[src/rtl/rr_scheduler4_pkg.sv]
// Shared definitions for the rr_scheduler4 round-robin scheduler.
//   - FSM state encodings (IDLE / GRANT / GAP)
//   - NREQ  : number of requesters
//   - PTR_W : width of the round-robin pointer and owner index
package rr_sched_pkg;

  localparam int unsigned NREQ  = 4;
  localparam int unsigned PTR_W = 2;

  typedef logic [1:0] state_t;

  localparam state_t IDLE  = 2'd0;
  localparam state_t GRANT = 2'd1;
  localparam state_t GAP   = 2'd2;

endpackage

[src/rtl/rr_scheduler4_if.sv]
// Handshake bundle between the requesting state machines and the scheduler.
//   req     : one request bit per requester
//   done    : current owner finished
//   gnt     : one-hot grant (zero when no owner)
//   gnt_id  : binary owner index, valid while busy
//   busy    : a grant is active
//   timeout : one-cycle pulse on a hold-limit release
// master = requester side, slave = scheduler side.
interface rr_scheduler4_if;
  import rr_sched_pkg::*;

  logic [NREQ-1:0]  req;
  logic             done;
  logic [NREQ-1:0]  gnt;
  logic [PTR_W-1:0] gnt_id;
  logic             busy;
  logic             timeout;

  modport master (
    output req,
    output done,
    input  gnt,
    input  gnt_id,
    input  busy,
    input  timeout
  );

  modport slave (
    input  req,
    input  done,
    output gnt,
    output gnt_id,
    output busy,
    output timeout
  );

endinterface

[src/rtl/rr_scheduler4_pick.sv]
// rr_pick4: combinational circular priority encoder.
//   req      : request vector
//   ptr      : highest-priority position
//   pick_id  : first set bit scanning ptr, ptr+1, ... (mod NREQ)
//   pick_vld : at least one request set
module rr_pick4 import rr_sched_pkg::*; (
  input  logic [NREQ-1:0]  req,
  input  logic [PTR_W-1:0] ptr,
  output logic [PTR_W-1:0] pick_id,
  output logic             pick_vld
);

  logic [PTR_W-1:0] idx;

  // Scan from the farthest offset down to ptr so the closest hit wins.
  always_comb begin
    idx      = '0;
    pick_id  = ptr;
    pick_vld = 1'b0;
    for (int i = NREQ - 1; i >= 0; i--) begin
      idx = ptr + PTR_W'(i);
      if (req[idx]) begin
        pick_id  = idx;
        pick_vld = 1'b1;
      end
    end
  end

endmodule

[src/rtl/rr_scheduler4.sv]
// rr_scheduler4: round-robin owner arbitration for one shared resource.
//   clk   : system clock, rising edge
//   rst   : asynchronous active-high reset
//   sched : slave side of rr_scheduler4_if (req/done in, gnt/gnt_id/busy/timeout out)
// One owner at a time; ownership ends on done, dropped request or after HOLD_MAX
// cycles, followed by a single dead (GAP) cycle. All outputs are registered.
module rr_scheduler4 import rr_sched_pkg::*; #(
  parameter int unsigned HOLD_MAX = 8  // legal 2..256
) (
  input  logic                  clk,
  input  logic                  rst,
  rr_scheduler4_if.slave        sched
);

  localparam int unsigned         CNT_W    = $clog2(HOLD_MAX);
  localparam logic [CNT_W-1:0]    CNT_LAST = CNT_W'(HOLD_MAX - 1);
  localparam logic [NREQ-1:0]     GNT_ONE  = NREQ'(1);

  state_t           state_q, state_d;
  logic [PTR_W-1:0] ptr_q, ptr_d;
  logic [CNT_W-1:0] cnt_q, cnt_d;
  logic [NREQ-1:0]  gnt_q, gnt_d;
  logic [PTR_W-1:0] id_q, id_d;
  logic             busy_q, busy_d;
  logic             to_q, to_d;

  logic [PTR_W-1:0] pick_id;
  logic             pick_vld;
  logic             at_limit;
  logic             owner_req;
  logic             release_now;

  rr_pick4 u_pick (
    .req      (sched.req),
    .ptr      (ptr_q),
    .pick_id  (pick_id),
    .pick_vld (pick_vld)
  );

  assign at_limit    = (cnt_q == CNT_LAST);
  assign owner_req   = sched.req[id_q];
  assign release_now = sched.done | ~owner_req | at_limit;

  always_comb begin
    state_d = state_q;
    ptr_d   = ptr_q;
    cnt_d   = cnt_q;
    gnt_d   = gnt_q;
    id_d    = id_q;
    busy_d  = busy_q;
    to_d    = 1'b0;
    case (state_q)
      IDLE: begin
        if (pick_vld) begin
          gnt_d   = GNT_ONE << pick_id;
          id_d    = pick_id;
          busy_d  = 1'b1;
          cnt_d   = '0;
          state_d = GRANT;
        end
      end
      GRANT: begin
        if (release_now) begin
          gnt_d   = '0;
          busy_d  = 1'b0;
          ptr_d   = id_q + PTR_W'(1);
          // Only a release caused by the hold limit alone counts as forced.
          to_d    = at_limit & ~sched.done & owner_req;
          state_d = GAP;
        end else begin
          cnt_d = cnt_q + CNT_W'(1);
        end
      end
      GAP: begin
        state_d = IDLE;
      end
      default: begin
        state_d = IDLE;
        gnt_d   = '0;
        busy_d  = 1'b0;
      end
    endcase
  end

  always_ff @(posedge clk or posedge rst) begin
    if (rst) begin
      state_q <= IDLE;
      ptr_q   <= '0;
      cnt_q   <= '0;
      gnt_q   <= '0;
      id_q    <= '0;
      busy_q  <= 1'b0;
      to_q    <= 1'b0;
    end else begin
      state_q <= state_d;
      ptr_q   <= ptr_d;
      cnt_q   <= cnt_d;
      gnt_q   <= gnt_d;
      id_q    <= id_d;
      busy_q  <= busy_d;
      to_q    <= to_d;
    end
  end

  assign sched.gnt     = gnt_q;
  assign sched.gnt_id  = id_q;
  assign sched.busy    = busy_q;
  assign sched.timeout = to_q;

endmodule

[src/flat_wrapper.sv]
// flat-port wrapper written by rule: the top's interface ports become plain ports
module rr_scheduler4_flat import rr_sched_pkg::*;
#(
  parameter int unsigned HOLD_MAX = 8                 
)
  (clk, rst, sched_req, sched_done, sched_gnt, sched_gnt_id, sched_busy, sched_timeout);
  rr_scheduler4_if sched_i ();
  input  logic clk;
  input  logic rst;
  input wire logic [$bits(sched_i.req)-1:0] sched_req;
  input wire logic [$bits(sched_i.done)-1:0] sched_done;
  output wire logic [$bits(sched_i.gnt)-1:0] sched_gnt;
  output wire logic [$bits(sched_i.gnt_id)-1:0] sched_gnt_id;
  output wire logic [$bits(sched_i.busy)-1:0] sched_busy;
  output wire logic [$bits(sched_i.timeout)-1:0] sched_timeout;
  assign sched_i.req = sched_req;
  assign sched_i.done = sched_done;
  assign sched_gnt = sched_i.gnt;
  assign sched_gnt_id = sched_i.gnt_id;
  assign sched_busy = sched_i.busy;
  assign sched_timeout = sched_i.timeout;
  rr_scheduler4 #(.HOLD_MAX(HOLD_MAX)) u_core (.clk(clk), .rst(rst), .sched(sched_i));
endmodule
[config.mk]
export PLATFORM = asap7
export DESIGN_NAME = rr_scheduler4_flat
export DESIGN_NICKNAME = d
export VERILOG_FILES = /design/src/rtl/rr_scheduler4_pkg.sv /design/src/rtl/rr_scheduler4_if.sv /design/src/rtl/rr_scheduler4_pick.sv /design/src/rtl/rr_scheduler4.sv /design/src/flat_wrapper.sv
export SDC_FILE = /design/constraint.sdc
export NUM_CORES = 1
export LEC_CHECK = 0
export BUFFER_PORTS_ARGS = -buffer_cell BUFx2_ASAP7_75t_R
export CAP_MARGIN = 20
export CORE_MARGIN = 1.2
export CORE_UTILIZATION = 55
export CORNER = BC
export CTS_CLUSTER_SIZE = 30
export DETAILED_ROUTE_END_ITERATION = 8
export PLACE_DENSITY_LB_ADDON = 0.25
export SLEW_MARGIN = 10
export SYNTH_ARGS = -nofsm -noshare
export SYNTH_HDL_FRONTEND = slang
export SYNTH_SLANG_ARGS = --single-unit
export TNS_END_PERCENT = 30
[constraint.sdc]
# times in ps, capacitances in fF
create_clock -name clk -period 200 [get_ports clk]
set_input_delay 30 -clock clk [delete_from_list [all_inputs] [get_ports clk]]
set_output_delay 30 -clock clk [all_outputs]
set_load 2 [all_outputs]
=== After elaboration in Yosys (flattened, before gate mapping) ===
Cells that the tools add are included.

* Flip-flop bits (word level): 15
* Logic and storage cells: 70
* Input port bits: 7

* Equality and inequality tests: 6
* Magnitude comparators: 5
* Reduce and logical (&&, ||, !) cells: 7
* Add/subtract/negate cells: 5
* Bitwise gates (word level): 7
* Shift-type cells: 1
* Multiplexer cells: 32

{| class="wikitable"
|+ Operators with widths
! kind !! count
|-
| $lt 2x3->1 const B || 5
|-
| $mux 1 || 13
|-
| $mux 2 || 6
|-
| $pmux 4 s3 || 1
|-
| $bmux 1 s2 || 5
|-
| $mux 4 || 2
|-
| $mux 3 || 2
|-
| $pmux 3 s2 || 1
|-
| $reduce_and 2->1 || 3
|-
| $reduce_and 3->1 || 2
|-
| $add 2x1->2 const B || 2
|-
| $add 2x2->2 const B || 2
|-
| $ne 2x1->1 const B || 2
|-
| $pmux 2 s2 || 1
|-
| $shl 1x2->4 const A || 1
|-
| $add 3x1->3 const B || 1
|-
| $eq 3x3->1 const B || 1
|-
| $not 1->1 || 3
|-
| $pmux 1 s3 || 1
|-
| $and 1x1->1 || 2
|-
| $eq 2x1->1 const B || 1
|-
| $eq 2x2->1 const B || 1
|-
| $logic_not 2->1 || 1
|-
| $ne 2x2->1 const B || 1
|-
| 2 further kinds || 3
|}

=== Depth between registers and ports, before layout ===
Gate-level depths: netlist of the first run.

* Depth in word-level cells: 10
* Mapped depth: 6
* Gate-level depth less buffers: 5

=== Modules after synthesis ===
A second synthesis of the first run with hierarchy kept.

* Cells, all modules: 98
* Area, all modules: 13.151 um^2

{| class="wikitable"
|+ Modules (own cells, without submodules)
! module !! instances !! area each (um^2) !! cells each
|-
| rr_scheduler4 || 1 || 11.314 || 80
|-
| rr_pick4 || 1 || 1.837 || 18
|}

=== Worst setup path before layout of the first run ===
No wires, ideal clock.

* Kind: reg2reg
* Start: register u_core.id_q[1], in the netlist u_core.sched.gnt_id[1]
* End: register u_core.gnt_q[0], in the netlist u_core.sched.gnt[0]
* Stages on the path, launching flop included: 7
* Required time: 194.3 ps
* Arrival: 170.0 ps
* Setup slack: 24.2 ps
* Path buffers: 1
* Cell sequence: DFFASRHQNx1 AND2x2 AO21x1 AO22x2 BUFx6f AO21x2 AO32x1

* Cells in the longest elaborated chain, start to end: 7

{| class="wikitable"
|+ RTL lines
! element !! RTL line !! text
|-
| from (decl) || rr_scheduler4.sv:23 || <nowiki>logic [PTR_W-1:0] id_q, id_d;</nowiki>
|-
| from (signal assigned) || rr_scheduler4.sv:99 || <nowiki>id_q <= id_d;</nowiki>
|-
| $bmux 1 s2 || rr_scheduler4.sv:41 || <nowiki>assign owner_req = sched.req[id_q];</nowiki>
|-
| $mux 1 (implied by the code) || rr_scheduler4.sv:41 ||
|-
| $not 1->1 || rr_scheduler4.sv:42 || <nowiki>assign release_now = sched.done | ~owner_req | at_limit;</nowiki>
|-
| $or 1x1->1 (2 in a row) || rr_scheduler4.sv:42 ||
|-
| $ne 2x1->1 (no source line) || -- ||
|-
| $reduce_and 3->1 (no source line) || -- ||
|-
| to (signal assigned) || rr_scheduler4.sv:98 || <nowiki>gnt_q <= gnt_d;</nowiki>
|-
| to (decl) || rr_scheduler4.sv:22 || <nowiki>logic [NREQ-1:0] gnt_q, gnt_d;</nowiki>
|}

No other way between the ends. The select of a mux whose other input is x is not followed.
A chain may end at the register's enable or synchronous reset.

=== Worst setup path after layout of the first run ===
* Start: register u_core.id_q[1], in the netlist u_core.sched.gnt_id[1]
* End: register u_core.gnt_q[3], in the netlist u_core.sched.gnt[3]

The elaborated chain is that of the path after synthesis.

==> flow_summary.yaml, run 1 <==
yosys:
  syn_inst: 87
  synth.top_cell.area_share: 0.463
  yosysTopAreaCell: "DFFASRHQNx1"
  synth_cell_types: 24
  synthTopCellsByArea: "DFFASRHQNx1 46%, INVx1 5.3%, AO32x1 4.8%"
  yosysWarnings: 1
  synth_area_per_cell_um2: 0.141
  yosysSeqAreaShare: 0.463
  synth.cell_area_um2: 12.3
  ys_ff_latch: 15
sta:
  relSlewSlack: 0.712
  setup_violations: 0
  fin_crit_sh: 0.878
  fin_tns_setup_ps: 0
  worst_pin_slew_ps: 92.2
  fin_crit_ps: 176
  hold_viol: 0
  fmaxAchievable_mhz: 5690
  drv_slew: 0
  rsz0062_at_grt: "no"
  clock_skew_ps: 2.30
power_and_ir_drop:
  power.leakage_nw: 6.54
  power_density_nw_per_um2: 37100
  ir_worst_vdd_v: 0.0121
routing:
  drcViolationCount: 0
  wl_per_cell_um: 1.42
  postRouteAntennaNets: 0
  drt_iter0_drc: 20
  drt_pass1_iterations: 3
  vias_per_cell: 5.97
  vias: 901
  wl_um: 214
finish:
  layout-drive-gt1-share: 0.303
  diodes: 0
  nets: 127
  synthToLayoutAreaGrowth_pct: 22.8
  n_fill_cell: 113
  stdcell_area_um2: 15.1
place:
  dp_hpwl_um: 169
  placedInstanceArea_um2: 14.8
  port_buffers: 14
  gp_congestion: 0.494
floorplanning:
  rows: 16
  die_w_um: 7.12
  die-area_um2: 50.8
  die_h_um: 7.12
  io_pins: 15
  core-area_um2: 20.1
  initial_core_util: 0.612
worst_setup_path:
  crit_fanout: 10
  worstPathRequired_ps: 230
  cp_top_family: "compound AO/OA/AOI/OAI gates"
  worst_path_max_delay_cell: "DFFASRHQNx1"
  start_kind: "flop"
  worst-path-buf-inv: 0
  setup.worst_path.end_class: "flop"
  path_class: "flop to flop"
  arrival_ps: 205
  critical-path-max-stage-delay_ps: 52
  path_cells: "AND2x2, AO21x1, AO22x2, AO21x2, AO32x1"
clocking:
  cts_tree: "done"
  htree_levels: 1
  numCtsBuffers: 3
  clock_path_buffers: 2
  clock_sinks: 15
  root_buffer: "BUFx2"
  clock_latency_ps: 31
  holdBufCountCts: 0
  cts_setup_buffers: 0
  clkTransAtPathRegs_ps: 19
  ctsResizeCount: 0
job:
  cap_violations: 0
global_routing:
  grt-ovfl-total: 0
  grt_pass1_vias: 841
  grt_pass1_wl_um: 353
  grtUsageTotal: 0.0544
  grt_start_max_net_pins: 16
status:
  status: "complete, no violations"
hold_path:
  hp-class: "primary input to asynchronous set/reset pin"
## routing by layer
layer / global-route usage / wire (um) / vias up / share of wire
M1: - / - / 348 / -
M2: 0.114 / 81 / 487 / 0.38
M3: 0.110 / 108 / 54 / 0.50
M4: 0.0200 / 15 / 12 / 0.070
M5: 0.0197 / 8 / 0 / 0.037
M6: 0 / 0 / 0 / 0
M7: 0 / 0 / - / 0
## state kept, by name, indices dropped and copies added (netlist names)
| name | cells |
|---|---|
| u_core.sched.gnt | 4 |
| u_core.cnt_q | 3 |
| u_core.ptr_q | 2 |
| u_core.sched.gnt_id | 2 |
| u_core.state_q | 2 |
| u_core.sched.busy | 1 |
| u_core.sched.timeout | 1 |
## area by class of cell
class                           count  area (um2)  area share
Multi-Input combinational cell     53        5.63       0.373
Clock buffer                        4       0.292      0.0193
Sequential cell                    15        5.69       0.377
Tie cell                           15       0.656      0.0435
Tap cell                           32       0.933      0.0619
Inverter                           17       0.773      0.0513
Timing Repair Buffer               15        1.11      0.0735
## cell usage after synthesis
cell         number
INVx2             2
AO221x1           2
DFFASRHQNx1      15
OAI21x1           1
AOI21x1           3
NAND2x1           5
AND3x1            4
OAI22x1           1
AO22x2            1
TIEHIx1           1
AO32x1            5
OR4x1             1
AO221x2           1
NOR2x1            4
OR3x1             4
INVx1            15
AO211x2           1
AO21x1            6
BUFx6f            1
OR2x4             1
AND2x2            5
NAND3x1           2
AO21x2            1
OA21x2            5
## kinds of logic (layout without fill, tap and decap cells)
logic type      after synthesis  count (layout)  share of synthesized area
simple gates                 26              26                      0.201
flops                        15              15                      0.463
compound gates               27              27                      0.258
buf+inv                      18              36                     0.0748
other cells                   1              15                    0.00356
## metrics by stage
stage                     setup slack, ps  std cells  hold WS (ps)  utilization  total power, mW
after floorplan                      24.2        101          35.5            -            0.446
final                                24.4        151          16.6        0.751            0.559
after global routing                 19.9        151          15.5        0.751            0.581
after detailed placement             27.0        147          38.9        0.737            0.500
after global placement               29.3        147          38.1        0.737            0.496
after CTS                            25.3        151          16.6        0.751            0.561
## placed cells by master (no fill, tap or decap), drive strengths merged
master,count
AND3,4
AO32,5
AO221,3
DFFASRHQN,15
OR3,4
OAI22,1
TIEHI,15
NAND2,5
NAND3,2
AO21,7
AOI21,3
AND2,5
INV,17
AO22,1
NOR2,4
OR2,1
OA21,5
BUF,19
OAI21,1
OR4,1
AO211,1
## worst paths after layout
| path | from | endpoint | slack [ps] | cells after the start |
|---|---|---|---|---|
| min | rst | u_core.sched.busy$_DFFE_PP0P_ | 17 | 2 |
| max | u_core.sched.gnt_id[1]$_DFFE_PP0P_ | u_core.sched.gnt[3]$_DFFE_PP0P_ | 24 | 5 |
| max in group asynchronous | rst | u_core.ptr_q[1]$_DFFE_PP0P_ | 166 | 2 |
| max reg2reg | u_core.sched.gnt_id[1]$_DFFE_PP0P_ | u_core.sched.gnt[3]$_DFFE_PP0P_ | 24 | 5 |
| min in group clk | u_core.cnt_q[2]$_DFFE_PP0P_ | u_core.cnt_q[2]$_DFFE_PP0P_ | 39 | 1 |
| min reg2reg | u_core.cnt_q[2]$_DFFE_PP0P_ | u_core.cnt_q[2]$_DFFE_PP0P_ | 39 | 1 |
## power by group
part           internal, mW  total (mW)  switching [mW]
registers             0.162       0.205          0.0424
logic                 0.138       0.292           0.154
clock network        0.0267      0.0614          0.0348
total                 0.327       0.559           0.231
Power figures use the tool's default switching activity.
==> inputs of run 2 (changes only) <==
--- a/config.mk
+++ b/config.mk
@@ -13,6 +13,7 @@
 export CTS_CLUSTER_SIZE = 30
 export DETAILED_ROUTE_END_ITERATION = 8
 export PLACE_DENSITY_LB_ADDON = 0.25
+export SETUP_SLACK_MARGIN = 30.0
 export SLEW_MARGIN = 10
 export SYNTH_ARGS = -nofsm -noshare
 export SYNTH_HDL_FRONTEND = slang
==> flow_summary.yaml, run 2 (same netlist as run 1, synthesis figures left out) <==
clocking:
  clock_sinks: 15
  htree_levels: 1
  numCtsBuffers: 3
  clock_path_buffers: 2
  clkTransAtPathRegs_ps: 20
  clock_latency_ps: 32
  root_buffer: "BUFx2"
  cts_tree: "done"
place:
  pre_cts_ws_ps: 21.8
  placedInstanceArea_um2: 14.7
  gp_congestion: 0.477
  dp_hpwl_um: 168
  port_buffers: 14
finish:
  synthToLayoutAreaGrowth_pct: 27.6
  n_fill_cell: 102
  final_common_cell: "BUFx2"
  layout_common_cells: "18 x BUFx2, 15 x INVx1, 15 x DFFASRHQNx1, 15 x TIEHIx1"
  diodes: 0
  layout-drive-gt1-share: 0.336
  stdcell_area_um2: 15.7
  nets: 133
  largest_reg_flops: 4
floorplanning:
  initial_core_util: 0.612
  core-area_um2: 20.1
  die-area_um2: 50.8
  die_w_um: 7.12
  io_pins: 15
  rows: 16
  die_h_um: 7.12
global_routing:
  grt_pass1_wl_um: 407
  grt_start_max_net_pins: 16
  grt_pass1_vias: 905
  grtUsageTotal: 0.0632
  m2_usage: 0.130
  grt-ovfl-total: 0
  busiest_layer: "M3"
  use_m4: 0.0267
  grtUsagem3: 0.132
power_and_ir_drop:
  power.leakage_nw: 7.07
  power_density_nw_per_um2: 38000
  p_comb_frac: 0.553
  p_seq_frac: 0.344
  total_power_uw: 596
  power_frac_clock: 0.103
  p_int_uw: 348
  power.switching_uw: 247
  switching_share: 0.415
  ir_worst_vdd_v: 0.0109
status:
  status: "complete, no violations"
sta:
  rsz0062_at_grt: "yes"
  fin_crit_ps: 168
  drv_slew: 0
  relSlewSlack: 0.715
  fmaxAchievable_mhz: 5940
  fin_tns_setup_ps: 0
  setup_violations: 0
  hold_viol: 0
  worst_pin_slew_ps: 91.1
  fin_crit_sh: 0.842
  setup_slack_ps: 31.7
  clock_skew_ps: 2.95
routing:
  m2_length_um: 82
  drcViolationCount: 0
  wl_per_cell_um: 1.57
  drt_iter0_drc: 47
  vias_per_cell: 6.44
  postRouteAntennaNets: 0
  wl_m3_um: 128
  drt_pass1_iterations: 2
  wl_um: 247
  vias: 1011
  routed-wl-m4_um: 31
job:
  cap_violations: 0
worst_setup_path:
  setup.worst_path.end_class: "flop"
  worstPathRequired_ps: 228
  r2r_start: "u_core.sched.gnt_id[1]$_DFFE_PP0P_"
  startpoint: "u_core.sched.gnt_id[1]$_DFFE_PP0P_"
  start_kind: "flop"
  crit_fanout: 5
  path_class: "flop to flop"
  arrival_ps: 197
hold_path:
  hp-class: "primary input to asynchronous set/reset pin"
[run 2: changes by cell type in the layout (fill, tap and decap cells not counted)]
cell    before  now
BUFx3        1    6
AO22x2       1    2
[run 2: area by class of cell]
type | count | area, um2 | area share
Tap cell | 32 | 0.933 | 0.0596
Sequential cell | 15 | 5.69 | 0.363
Clock buffer | 4 | 0.292 | 0.0186
Inverter | 17 | 0.773 | 0.0493
Timing Repair Buffer | 20 | 1.55 | 0.0987
Multi-Input combinational cell | 54 | 5.77 | 0.369
Tie cell | 15 | 0.656 | 0.0419
[run 2: critical path: stages, from the launching register on]
cell and delay (ps):
DFFASRHQNx1 55, AND2x2 21, AO21x1 18, AO22x2 25, AO21x2 23, AO32x1 22
[run 2: repair_timing]
action / in CTS / in global routing
setup endpoints to repair: 9 / 8
cloned: 1 / 0
pin swaps: 1 / 0
hold buffers: 0 / 0
resized for setup: 0 / 1
setup buffers: 4 / 2
[run 2: worst paths after layout]
kind                                                        end  slack, ps  cells past startpoint
worst max-delay path            u_core.sched.gnt[2]$_DFFE_PP0P_         32                      5
worst min-delay path              u_core.state_q[0]$_DFFE_PP0P_         16                      2
worst max register to register  u_core.sched.gnt[2]$_DFFE_PP0P_         32                      5
worst min register to register      u_core.cnt_q[2]$_DFFE_PP0P_         39                      1
max in group asynchronous       u_core.sched.gnt[1]$_DFFE_PP0P_        168                      2
min in group clk                  u_core.state_q[1]$_DFFE_PP0P_         35                      4
[run 2: through the flow]
stage           util  hold WS (ps)  cells
2_1_floorplan      -          35.5    101
3_3_place_gp   0.733          38.2    146
3_5_place_dp   0.733          38.7    146
4_1_cts        0.771          16.1    155
5_1_grt        0.781          16.4    157
6_report       0.781          16.4    157
[run 2: power by group through the flow]
stage | Combinational (mW) | Sequential (mW) | Clock [mW]
after floorplan | 0.241 | 0.205 | 0
after global placement | 0.281 | 0.210 | 0
after detailed placement | 0.284 | 0.212 | 0
after CTS | 0.310 | 0.206 | 0.0619
after global routing | 0.344 | 0.208 | 0.0644
final | 0.329 | 0.205 | 0.0614
[run 2: routing by layer]
| metal | share of wire | vias to the layer above |
|---|---|---|
| M7 | 0 | - |
| M6 | 0 | 0 |
| M5 | 0.020 | 0 |
| M4 | 0.13 | 13 |
| M3 | 0.52 | 98 |
| M2 | 0.33 | 537 |
| M1 | - | 363 |
==> inputs of run 3 (changes only) <==
--- a/config.mk
+++ b/config.mk
@@ -5,10 +5,11 @@
 export SDC_FILE = /design/constraint.sdc
 export NUM_CORES = 1
 export LEC_CHECK = 0
+export ABC_AREA = 1
 export BUFFER_PORTS_ARGS = -buffer_cell BUFx2_ASAP7_75t_R
 export CAP_MARGIN = 20
 export CORE_MARGIN = 1.2
-export CORE_UTILIZATION = 55
+export CORE_UTILIZATION = 58
 export CORNER = BC
 export CTS_CLUSTER_SIZE = 30
 export DETAILED_ROUTE_END_ITERATION = 8
==> constraint.sdc (replaced) <==
# times in ps, capacitances in fF
create_clock -name clk -period 174 [get_ports clk]
set_input_delay 26.1 -clock clk [delete_from_list [all_inputs] [get_ports clk]]
set_output_delay 26.1 -clock clk [all_outputs]
set_load 2 [all_outputs]
==> flow_summary.yaml, run 3 <==
status:
  status: "finished with violations"
  violations: "setup timing"
sta:
  fmaxAchievable_mhz: 5070
  clock_skew_ps: 1.97
  hold_viol: 0
  fin_crit_ps: 197
  drv_slew: 0
  setup_slack_ps: -23.1
  fin_crit_sh: 1.13
  rsz0062_at_grt: "yes"
  fin_hold_ws_ps: 12.1
  setup_violations: 11
  relSlewSlack: 0.720
  worst_pin_slew_ps: 89.6
hold_path:
  hp-class: "primary input to asynchronous set/reset pin"
power_and_ir_drop:
  power.leakage_nw: 12.8
  power_density_nw_per_um2: 54700
  ir_worst_vdd_v: 0.0262
  power_frac_clock: 0.054
  p_seq_frac: 0.177
  switching_share: 0.498
  p_int_uw: 653
  p_comb_frac: 0.769
  power.switching_uw: 647
finish:
  diodes: 0
  largest_reg_flops: 4
  layout_common_cells: "29 x BUFx3, 21 x INVx1, 20 x OAI21x1"
  stdcell_area_um2: 23.8
  synthToLayoutAreaGrowth_pct: 30.7
  n_fill_cell: 161
  final_common_cell: "BUFx3"
  layout-drive-gt1-share: 0.406
  nets: 210
  final_util: 0.799
yosys:
  yosysWarnings: 1
  synth-main-ff-cell: "DFFASRHQNx1"
  synthArstFlopShare: 1.00
  synth.top_cell.area_share: 0.313
  synth.cell_area_um2: 18.2
  syn_inst: 146
  yosysTopAreaCell: "DFFASRHQNx1"
  synth_common_cells: "24 x INVx1, 20 x OAI21x1, 18 x NOR2x1"
  yosysSeqAreaShare: 0.313
  ys_ff_latch: 15
  synth_cell_types: 26
  synth_area_per_cell_um2: 0.125
  synth.most_common_cell: "INVx1"
  synthTopCellsByArea: "DFFASRHQNx1 31%, OAI21x1 13%, NOR2x1 8.7%"
worst_setup_path:
  start_kind: "flop"
  crit_fanout: 6
  worstPathRequired_ps: 192
  path_class: "flop to flop"
  setup.worst_path.end_class: "flop"
  arrival_ps: 215
clocking:
  numCtsBuffers: 3
  htree_levels: 1
  clock_latency_ps: 31
  cts_tree: "done"
  clock_sinks: 15
  root_buffer: "BUFx2"
  clkTransAtPathRegs_ps: 19
  holdBufCountCts: 0
  clock_path_buffers: 2
place:
  placedInstanceArea_um2: 22.6
  port_buffers: 14
  gp_congestion: 0.478
  dp_hpwl_um: 267
floorplanning:
  initial_core_util: 0.611
  core-area_um2: 29.7
  die_w_um: 8.00
  rows: 20
  die_h_um: 8.00
  io_pins: 15
  die-area_um2: 64.0
routing:
  routed-wl-m4_um: 26
  drt_iter0_drc: 19
  wl_per_cell_um: 1.39
  m2_length_um: 126
  vias_per_cell: 5.56
  drcViolationCount: 0
  wl_m3_um: 174
  vias: 1346
  postRouteAntennaNets: 0
  wl_um: 336
  drt_pass1_iterations: 2
global_routing:
  grt-ovfl-total: 0
  grt_pass1_vias: 1322
  grt_pass1_wl_um: 584
  grtUsageTotal: 0.0679
  grt_start_max_net_pins: 16
job:
  cap_violations: 0
-- run 3: changes by cell type in the layout (fill, tap and decap cells not counted), sizes merged, moves of 2 or more --
| cell | before | now |
|---|---|---|
| BUF | 24 | 49 |
| NOR2 | 4 | 24 |
| OAI21 | 1 | 20 |
| NAND2 | 5 | 19 |
| INV | 17 | 28 |
| AO32 | 5 | 0 |
| AOI21 | 3 | 7 |
| OR3 | 4 | 0 |
| AND3 | 4 | 1 |
| AO221 | 3 | 0 |
| AO22 | 2 | 0 |
| NOR3 | 0 | 2 |
| XOR2 | 0 | 2 |
-- run 3: cells by family (layout without fill, tap and decap cells) --
family / Yosys count / after routing / share of synthesized area
flops: 15 / 15 / 0.313
other cells: 1 / 15 / 0.00241
compound gates: 39 / 39 / 0.242
xor+xnor: 2 / 2 / 0.0184
simple gates: 54 / 54 / 0.304
buf+inv: 35 / 77 / 0.120
-- run 3: area by class of cell --
class	instances	area (um2)	area share
clock buffer	4	0.292	0.0123
multi-input combinational	95	10.6	0.447
inverter	28	1.39	0.0583
timing repair buffer	45	3.97	0.167
tap	40	1.17	0.0491
sequential	15	5.69	0.239
tie	15	0.656	0.0276
-- run 3: power by group through the flow --
stage	Combinational, mW	Clock (mW)	Sequential [mW]
floorplan	0.787	0	0.211
global placement	0.920	0	0.229
detailed placement	0.933	0	0.231
CTS	0.988	0.0713	0.229
global route	1.05	0.0747	0.233
finish	1.00	0.0703	0.230
-- run 3: repair_timing --
item                                    CTS  global route
setup buffers                             3             0
gates resized for setup                  11             3
pin swaps                                 9             3
endpoints found under the setup margin   17            17
cloned                                    1             0
-- run 3: path summary, 6_finish.rpt --
check,startpoint,endpoint,slack (ps),depth (start not counted)
max,u_core.ptr_q[0]$_DFFE_PP0P_,u_core.sched.gnt[3]$_DFFE_PP0P_,-23,11
min,rst,u_core.cnt_q[0]$_DFFE_PP0P_,12,2
max reg2reg,u_core.ptr_q[0]$_DFFE_PP0P_,u_core.sched.gnt[3]$_DFFE_PP0P_,-23,11
min in group clk,sched_done,u_core.sched.timeout$_DFF_PP0_,25,5
max in group asynchronous,rst,u_core.ptr_q[1]$_DFFE_PP0P_,146,2
min reg2reg,u_core.sched.busy$_DFFE_PP0P_,u_core.sched.busy$_DFFE_PP0P_,39,1
-- run 3: metrics by stage --
stage | TNS, ps | cells | power [mW] | worst slack, ps
6_report | -193 | 242 | 1.30 | -23.1
5_1_grt | -260 | 242 | 1.35 | -29.6
4_1_cts | -166 | 242 | 1.29 | -20.3
3_5_place_dp | -183 | 234 | 1.16 | -20.9
3_3_place_gp | -155 | 234 | 1.15 | -18.3
2_1_floorplan | -110 | 160 | 0.999 | -20.0
-- run 3: metal layers --
layer,global-route usage,share of wire,vias to the layer above
M7,0,0,-
M6,0,0,0
M5,0.0171,0.027,0
M4,0.0174,0.077,12
M3,0.140,0.52,66
M2,0.154,0.38,726
M1,-,-,542
-- run 3: worst max-delay path, stage by stage, from the launching register on --
cell	delay [ps]
DFFASRHQNx1	51
BUFx6f	22
INVx4	8
BUFx6f	13
NAND2x1	7
AOI21x1	9
NOR2x1	13
INVx1	9
NAND2x1	11
AOI21x1	15
OAI21x1	12
OAI21x1	11
